[config.mk]
export PLATFORM = ihp-sg13g2
export DESIGN_NAME = servo_slew_limiter
export DESIGN_NICKNAME = d
export VERILOG_FILES = /design/src/rtl/servo_slew_limiter.sv
export SDC_FILE = /design/constraint.sdc
export NUM_CORES = 1
export LEC_CHECK = 0
export BUFFER_PORTS_ARGS = -buffer_cell sg13g2_buf_4
export CAP_MARGIN = 20
export CORE_MARGIN = 17
export CORE_UTILIZATION = 55
export DETAILED_ROUTE_END_ITERATION = 10
export PLACE_DENSITY_LB_ADDON = 0.2
export SYNTH_ARGS = -nofsm -noshare
export SYNTH_HDL_FRONTEND = slang
export SYNTH_SLANG_ARGS = --single-unit
[constraint.sdc]
create_clock -name clk -period 3.1 [get_ports clk]
set_input_delay 0.31 -clock clk [delete_from_list [all_inputs] [get_ports clk]]
set_output_delay 0.31 -clock clk [all_outputs]
set_load 0.02 [all_outputs]
[src/rtl/servo_slew_limiter.sv]
// Slew-rate limiter between the processor's target position and the servo PWM duty word.
// The duty word moves toward a clamped target by at most STEP counts once per servo frame.
module servo_slew_limiter #(
    parameter int unsigned DUTY_WIDTH   = 10,
    parameter int unsigned SYS_FREQ_MHZ = 25,
    parameter int unsigned FRAME_NS     = 20_000_000,
    parameter int unsigned STEP         = 2,
    parameter int unsigned MIN_DUTY     = 51,
    parameter int unsigned MAX_DUTY     = 102,
    parameter int unsigned DUTY_INIT    = 77
) (
    input  logic                  clk,
    input  logic                  reset,
    input  logic                  wr_en,
    input  logic [DUTY_WIDTH-1:0] wr_target,
    output logic [DUTY_WIDTH-1:0] duty_cycle,
    output logic                  frame_tick,
    output logic                  at_target,
    output logic                  busy
);

    localparam int unsigned FRAME_CYCLES = FRAME_NS * SYS_FREQ_MHZ / 1000;
    localparam int unsigned CNT_W        = (FRAME_CYCLES > 1) ? $clog2(FRAME_CYCLES) : 1;
    localparam int unsigned DW1          = DUTY_WIDTH + 1;

    localparam logic [CNT_W-1:0]      CNT_LAST = CNT_W'(FRAME_CYCLES - 1);
    localparam logic [DUTY_WIDTH-1:0] MIN_D    = DUTY_WIDTH'(MIN_DUTY);
    localparam logic [DUTY_WIDTH-1:0] MAX_D    = DUTY_WIDTH'(MAX_DUTY);
    localparam logic [DUTY_WIDTH-1:0] INIT_D   = DUTY_WIDTH'(DUTY_INIT);
    localparam logic [DUTY_WIDTH:0]   STEP_W   = DW1'(STEP);

    localparam logic [1:0] IDLE      = 2'd0;
    localparam logic [1:0] RAMP_UP   = 2'd1;
    localparam logic [1:0] RAMP_DOWN = 2'd2;

    logic [CNT_W-1:0]      cnt_q, cnt_d;
    logic                  tick_q, tick_d;
    logic [DUTY_WIDTH-1:0] target_q, target_d;
    logic [DUTY_WIDTH-1:0] duty_q, duty_d;

    logic [1:0]            state;
    logic [DUTY_WIDTH:0]   diff_up, diff_dn;
    logic [DUTY_WIDTH:0]   step_up, step_dn;

    // Tick is registered from the next counter value so it is high while the counter is last.
    always_comb begin
        cnt_d  = (cnt_q == CNT_LAST) ? '0 : cnt_q + CNT_W'(1);
        tick_d = (cnt_d == CNT_LAST);
    end

    always_comb begin
        target_d = target_q;
        if (wr_en) begin
            if (wr_target < MIN_D) begin
                target_d = MIN_D;
            end else if (wr_target > MAX_D) begin
                target_d = MAX_D;
            end else begin
                target_d = wr_target;
            end
        end
    end

    always_comb begin
        diff_up = {1'b0, target_q} - {1'b0, duty_q};
        diff_dn = {1'b0, duty_q} - {1'b0, target_q};
        step_up = (diff_up < STEP_W) ? diff_up : STEP_W;
        step_dn = (diff_dn < STEP_W) ? diff_dn : STEP_W;

        if (duty_q == target_q) begin
            state = IDLE;
        end else if (duty_q < target_q) begin
            state = RAMP_UP;
        end else begin
            state = RAMP_DOWN;
        end

        duty_d = duty_q;
        if (tick_q) begin
            case (state)
                RAMP_UP:   duty_d = DUTY_WIDTH'({1'b0, duty_q} + step_up);
                RAMP_DOWN: duty_d = DUTY_WIDTH'({1'b0, duty_q} - step_dn);
                default:   duty_d = duty_q;
            endcase
        end
    end

    always_ff @(posedge clk or negedge reset) begin
        if (!reset) begin
            cnt_q    <= '0;
            tick_q   <= 1'b0;
            target_q <= INIT_D;
            duty_q   <= INIT_D;
        end else begin
            cnt_q    <= cnt_d;
            tick_q   <= tick_d;
            target_q <= target_d;
            duty_q   <= duty_d;
        end
    end

    always_comb begin
        duty_cycle = duty_q;
        frame_tick = tick_q;
        at_target  = (duty_q == target_q);
        busy       = ~at_target;
    end

endmodule

### Word-level counts from Yosys, hierarchy flattened

Cells that the tools add are included.

* logic and storage cells: 30
* bits in registers: 40
* bits of input ports: 13
* output and inout bits: 13

* eq/ne operators: 5
* bitwise operators: 1
* muxes and demuxes: 8
* magnitude comparators: 5
* add/subtract/negate cells: 5
* reduce and logical (&&, ||, !) cells: 2

Operators with widths (count)
* 10-bit two-way mux: 4
* 19-bit == test (second input constant): 2
* 11-bit by 2-bit less-than comparator with 1-bit output (second input constant): 2
* 10-bit by 10-bit subtractor with 11-bit output: 2
* 10-bit case mux with 2 select lines: 1
* 19-bit by 1-bit adder with 19-bit output (second input constant): 1
* 19-bit two-way mux: 1
* 10-bit adder: 1
* 10-bit == test: 1
* 10-bit by 7-bit > comparator with 1-bit output (second input constant): 1
* 10-bit less-than comparator: 1
* 10-bit by 6-bit less-than comparator with 1-bit output (second input constant): 1
* 10-bit subtractor: 1
* 2-bit two-way mux: 2
* 2-bit by 1-bit == test with 1-bit output (second input constant): 1
* 2-bit == test (second input constant): 1
* 2-bit AND reduction: 1
* 2-bit nonzero test: 1
* 1-bit inverter: 1

### Logic depth before layout (Yosys ltp)

Gate-level depths: netlist (run 1).

* word-level depth: 6
* mapped depth: 11
* mapped depth without buffers: 9

### Worst setup path before layout (run 1)

Ideal clock, no wire load.

* path kind: reg2reg
* from: register duty_q[0], in the netlist duty_cycle[0]
* to: register duty_q[8], in the netlist duty_cycle[8]
* cell stages (with the launch flop): 11
* clock period less this slack: 1.878 ns
* setup slack: 1.222 ns
* data required time: 2.981 ns
* arrival time: 1.758 ns
* library setup time: 0.119 ns
* path buffers: 1
* cell sequence: dfrbpq_1 > nor2b_1 > a21oi_1 > a221oi_1 > a221oi_1 > a221oi_1 > nand4_1 > a22oi_1 > buf_2 > nand4_1 > mux2_1

* word-level cells in the longest chain between the ends: 6
* elaborated cells on any way between the ends: 17
* classes of those cells: 4 x add/sub; 3 x order compare; 3 x eq/ne; 5 x mux; 2 x reduce/logical

Ends and longest elaborated chain
* from (decl): line 39 `logic [DUTY_WIDTH-1:0] duty_q, duty_d;`
* from (signal assigned): line 98 `duty_q <= duty_d;`
* branches (longest 6 deep; another with 10-bit by 10-bit subtractor with 11-bit output)

Parallel ways; which one is timed is not known.
A chain may end at the register's enable or synchronous reset.

### Final worst setup path (run 1)

Same ends and word-level chain as after synthesis.

==> reports/qor.yml, run 1 <==
timing:
  fmax_mhz: 421
  tns_ps: 0
  slew_viol_final: 0
  hold_violations: 0
  slew-limit-headroom_pct: 86.5
  finalCritPeriodShare_pct: 76.7
  tightest_slew_ps: 339
  finalClockSkew_ps: 2.67
  final.min_clock_period_ps: 2380
  rsz0062_at_grt: "false"
  fanout_violations: 0
  setup_viol: 0
route:
  drc: 0
  vias_per_cell: 6.49
  vias: 2279
  drtAntennaViolNets: 0
  drt_iter0_drc: 133
  drtPass1Iterations: 4
  wl_per_cell_um: 22.9
  wl_mm: 8.02
run:
  cap_violations: 0
power:
  irDropWorstVdd_mv: 2.00
  power.density_nw_per_um2: 182
  power.leakage_nw: 196
  totalPowerFinal_uw: 921
worst_setup_path:
  crit_path_frequent_cell: "a221oi_1"
  worstSetupPathType: "reg2reg"
  cp-end-kind: "flop"
  cpMaxStageDelayCell: "a22oi_1"
  cp-startpoint: "duty_cycle[0]"
  start_kind: "flop"
  crit_fanout: 6
  regToRegStartpoint: "duty_cycle[0]"
  worst_path_largest_cell_delay_ps: 330
  worstPathCellList: "nor2b_1 > a21oi_1 > a221oi_1 > a221oi_1 > a221oi_1 > nand4_1 > a22oi_1 > nand4_1 > mux2_1"
  crit_required_ps: 3210
  worstPathArrival_ps: 2490
final_layout:
  fin_nets: 363
  multi_input_area_sq_um: 2550
  register_area_sq_um: 1810
  area_growth_pct: 11.1
  n_antenna_cell: 0
  fillers: 434
  drive_gt1_share_pct: 9.69
clock_network:
  clk_latency_ps: 220
  clk_pin_slew_ps: 40
  clock_sink_count: 37
  clockBufferDepth: 2
  cts_hold_buf: 0
  clock-root-buffer: "buf_4"
  cts_resized: 0
  h-tree-depth: 3
  cts-buffers-inserted: 9
  cts_setup_buffers: 0
  cts_tree: "done"
logic_synthesis:
  synth_area_sq_um: 4560
  synthDistinctLibCells: 28
  synth_top_cell_area_share_pct: 39.7
  ys_warn_count: 1
  syn_nets: 325
  syn_area_per_cell_sq_um: 14.6
  yosysTopAreaCell: "dfrbpq_1"
  synth_ff_type: "dfrbpq_1"
  synth-seq-cells: 37
  synth_cells: 312
  seq_area_frac_synth_pct: 39.7
  ys_top_cells_by_area: "dfrbpq_1 40%, xnor2_1 8.6%, mux2_1 4.4%, o21ai_1 4.2%, nor2_1 4.1%"
outcome:
  status: "finished clean"
floorplan:
  initial_core_util_pct: 57.9
  io_pins: 26
  die_x_um: 125
  num_rows: 23
  fp.dieH_um: 125
  core_sq_um: 7890
  dieArea_sq_um: 15600
  tap_cells: 0
hold_path:
  worstHoldStart: "wr_target[3]"
  hold_path_class: "in2reg"
placement:
  port_buffers: 25
  finalWeightedCongestion: 0.516
  hpwl_mm: 6.42
grt:
  grt_pass1_wl_mm: 13.7
  gr-total-overflow: 0
  gr-usage-all-layers_pct: 7.68
  grt_max_degree: 9
  grt_antenna_before_repair: 0
  first_global_vias: 2382
## final cells by class
cell class / count / area share [%]
flip-flops and latches: 37 / 35.8
multi-input cells: 244 / 50.2
clock buffers: 9 / 2.58
repair buffers: 36 / 8.74
inverters: 22 / 2.36
clock inverters: 3 / 0.322
## path summary, 6_finish.rpt
| check | endpoint | slack [ps] | depth (start not counted) |
|---|---|---|---|
| setup / recovery | duty_cycle[8] | 720 | 9 |
| hold / removal | target_q[3] | 240 | 2 |
| setup reg to reg | duty_cycle[8] | 720 | 9 |
| hold reg to reg | duty_cycle[9] | 290 | 1 |
| max in group asynchronous | duty_cycle[9] | 2300 | 3 |
| min in group asynchronous | cnt_q[7] | 290 | 1 |
## per-layer routing
metal   vias up  global-route usage [%]  wire, um
Metal1     1191                       -         -
Metal2     1027                    19.2      4010
Metal3       61                    12.3      3770
Metal4        0                       0       248
Metal5        -                       0         0
## Yosys cell counts (5+ instances only)
| cell type | number |
|---|---|
| nor3_1 | 7 |
| or2_1 | 6 |
| inv_1 | 22 |
| nor2b_1 | 14 |
| nor4_1 | 8 |
| and2_1 | 9 |
| buf_1 | 6 |
| dfrbpq_1 | 37 |
| xnor2_1 | 27 |
| o21ai_1 | 21 |
| a22oi_1 | 5 |
| nor2_1 | 26 |
| nand2_1 | 25 |
| nand2b_1 | 13 |
| a221oi_1 | 7 |
| mux2_1 | 11 |
| nand3_1 | 13 |
| a21oi_1 | 20 |
| nand4_1 | 11 |
## metrics by stage
| stage | worst slack (ps) | hold WS, ps | cells | area, sq um | utilization (%) |
|---|---|---|---|---|---|
| floorplan | 1220 | 261 | 312 | 4560 | - |
| global route | 448 | 219 | 351 | 5070 | 64.3 |
| detailed placement | 815 | 278 | 339 | 4920 | 62.4 |
| CTS | 801 | 230 | 351 | 5070 | 64.3 |
| global placement | 902 | 277 | 339 | 4920 | 62.4 |
| finish | 722 | 240 | 351 | 5070 | 64.3 |
## sequential cells by signal, summed over array words and instances (netlist names)
signal / count
cnt_q: 19
duty_cycle: 10
target_q: 7
frame_tick: 1
## power breakdown
part | switching, mW | internal, mW
combinational | 0.0353 | 0.0290
clock | 0.104 | 0.109
sequential | 0.00455 | 0.639
## logic make-up after synthesis
| family | after synthesis | synth area share [%] |
|---|---|---|
| XOR/XNOR | 31 | 9.86 |
| AO/OA/AOI/OAI | 57 | 12.7 |
| multiplexers | 11 | 4.37 |
| buffers and inverters | 31 | 4.49 |
| AND/OR/NAND/NOR | 145 | 28.9 |
| flip-flops | 37 | 39.7 |
## cell usage in the layout (no fill, tap or decap), types with 13 or more instances in the layout
cell	netlist	routed
nand3_1	13	13
nor2_1	26	26
inv_1	22	25
nand2_1	25	25
nand2b_1	13	13
xnor2_1	27	27
a21oi_1	20	20
dfrbpq_1	37	37
buf_4	0	34
o21ai_1	21	21
nor2b_1	14	14
## critical path, delay by kind of cell, from the launching register on
family | cells | cell delay [ps]
simple gates | 3 | 670
mux | 1 | 170
compound gates | 5 | 1210
flops | 1 | 210
(Power assumes the default switching activity.)
==> run 2: changes to the inputs <==
- CORE_UTILIZATION: 55 -> 54
- clock period: 3.1 -> 1.9 ns (I/O delays scaled with it)
==> reports/qor.yml, run 2 (same netlist as run 1, synthesis figures left out) <==
final_layout:
  fin_nets: 391  # +7.7%
  final_cells: 379  # +8.0%
  n_antenna_cell: 0  # unchanged
  fin_area_sq_um: 5340  # +5.4%
  area_growth_pct: 17.0
  drive_gt1_share_pct: 14.2  # +4.6 points
  mostFrequentLayoutCell: "buf_4"
  top_register: "cnt_q"
  fin_util_pct: 67.3  # +3.1 points
  final_cell_mix: "35 x buf_4, 34 x buf_1, 32 x dfrbpq_1"
  fillers: 421  # -3.0%
  largest_register_ffs: 19  # unchanged
run:
  cap_violations: 0  # unchanged
worst_setup_path:
  crit_required_ps: 2000  # -1210 ps
  cpMaxStageDelayCell: "a221oi_1"
  crit_path_frequent_cell: "a221oi_1"
  worst-path-buf-inv: 1  # +1
  cp-end-kind: "flop"
  crit_fanout: 5  # -1
  path_delay_family: "compound AO/OA/AOI/OAI gates"
  worst_path_largest_cell_delay_ps: 230  # -100 ps
  regToRegStartpoint: "duty_cycle[3]"
  worstPathCellList: "xnor2_1 > and2_2 > a221oi_1 > a221oi_1 > a221oi_1 > nand4_1 > a22oi_1 > buf_4 > nand4_1 > mux2_1"
  start_kind: "flop"
  worstPathArrival_ps: 1950  # -540 ps
  cp-startpoint: "duty_cycle[3]"
  worstSetupPathType: "reg2reg"
clock_network:
  cts_hold_buf: 0  # unchanged
  clockBufferDepth: 2  # unchanged
  clk_latency_ps: 220  # about the same
  cts-buffers-inserted: 9  # unchanged
  clk_pin_slew_ps: 40  # about the same
  clock_sink_count: 37  # unchanged
  cts_tree: "done"
  clock-root-buffer: "buf_4"
  h-tree-depth: 3  # unchanged
power:
  power.switching_uw: 241  # +68%
  irDropWorstVdd_mv: 2.97  # +48%
  combPwrFrac_pct: 7.7  # +0.7 points
  power_frac_seq_pct: 69.3  # -0.6 points
  power.density_nw_per_um2: 284  # +56%
  clkPwrFrac_pct: 23.0  # about the same
  p_int_mw: 1.28  # +64%
  switching_share_pct: 15.9  # +0.27 points
  totalPowerFinal_mw: 1.52  # +65%
  power.leakage_nw: 186  # -5.2%
timing:
  tns_ps: 0  # unchanged
  finalCritPeriodShare_pct: 97.1  # +20 points
  slew-limit-headroom_pct: 86.7  # +0.25 points
  fmax_mhz: 542  # +29%
  hold_slack_ps: 125  # -115 ps
  finalWorstSetupSlack_ps: 55.3  # -667 ps
  hold_violations: 0  # unchanged
  finalClockSkew_ps: 3.34  # +0.674 ps
  setup_viol: 0  # unchanged
  fanout_violations: 0  # unchanged
  tightest_slew_ps: 332  # -6.25 ps
  slew_viol_final: 0  # unchanged
  final.min_clock_period_ps: 1840  # -533 ps
  rsz0062_at_grt: "true"
floorplan:
  io_pins: 26  # unchanged
  initial_core_util_pct: 57.6  # -0.30 points
  die_x_um: 126  # +0.67%
  core_sq_um: 7930  # +0.53%
  num_rows: 23  # unchanged
  fp.dieH_um: 126  # +0.67%
  dieArea_sq_um: 15900  # +1.3%
  tap_cells: 0  # unchanged
route:
  drtPass1Iterations: 4  # unchanged
  drt_iter0_drc: 182  # +37%
  wl_per_cell_um: 22.4  # -2.0%
  drc: 0  # unchanged
  wl_mm: 8.49  # +5.8%
  vias_per_cell: 6.30  # -3.0%
  vias: 2386  # +4.7%
  drtAntennaViolNets: 0  # unchanged
grt:
  grt_max_degree: 9  # unchanged
  gr-usage-all-layers_pct: 7.78  # +0.11 points
  gr-total-overflow: 0  # unchanged
  grt_antenna_before_repair: 0  # unchanged
  grt_pass1_wl_mm: 14.1  # +2.9%
  first_global_vias: 2370  # -0.50%
placement:
  placedCellCount: 362  # +6.8%
  port_buffers: 25  # unchanged
  pre_cts_ws_ps: 45.1  # -770 ps
  finalWeightedCongestion: 0.508  # -1.6%
  post_dp_cell_area_sq_um: 5090  # +3.5%
  hpwl_mm: 6.82  # +6.3%
hold_path:
  worstHoldStart: "wr_target[3]"
  hold_path_class: "in2reg"
outcome:
  status: "finished clean"
## run 2: path summary, 6_finish.rpt
path | cells past startpoint | slack, ps | endpoint
setup / recovery | 10 | 60 | duty_cycle[8]
hold / removal | 2 | 130 | target_q[3]
setup reg to reg | 10 | 60 | duty_cycle[8]
hold reg to reg | 1 | 300 | cnt_q[7]
max in group asynchronous | 3 | 1220 | duty_cycle[5]
min in group asynchronous | 1 | 170 | cnt_q[8]
## run 2: final cells by class
class	instances	area, sq um	share of cell area (%)
Inverter	22	123	2.31
Sequential cell	37	1820	34.1
Multi-Input combinational cell	244	2590	48.5
Timing Repair Buffer	64	660	12.4
Clock buffer	9	131	2.45
Clock inverter	3	16.3	0.306
## run 2: per-layer routing
| layer | vias to the layer above | wire, um | share of wire [%] | track usage (%) |
|---|---|---|---|---|
| Metal1 | 1248 | - | - | - |
| Metal4 | 2 | 289 | 3.4 | 0 |
| Metal3 | 62 | 3740 | 44 | 12.3 |
| Metal2 | 1074 | 4450 | 52 | 19.8 |
| Metal5 | - | 9 | 0.11 | 0 |
## run 2: timing repair
item                       in CTS  in global routing
gates resized for setup         0                 18
setup endpoints to repair       0                  5
hold endpoints to repair        0                  0
setup buffers                   0                  5
## run 2: power groups by stage
stage                     Combinational (mW)  Sequential, mW  Clock, mW
after CTS                              0.109            1.05      0.359
after global routing                   0.128            1.05      0.387
after global placement                 0.108            1.06          0
after floorplan                       0.0629            1.06          0
final                                  0.116            1.05      0.349
after detailed placement               0.109            1.06          0
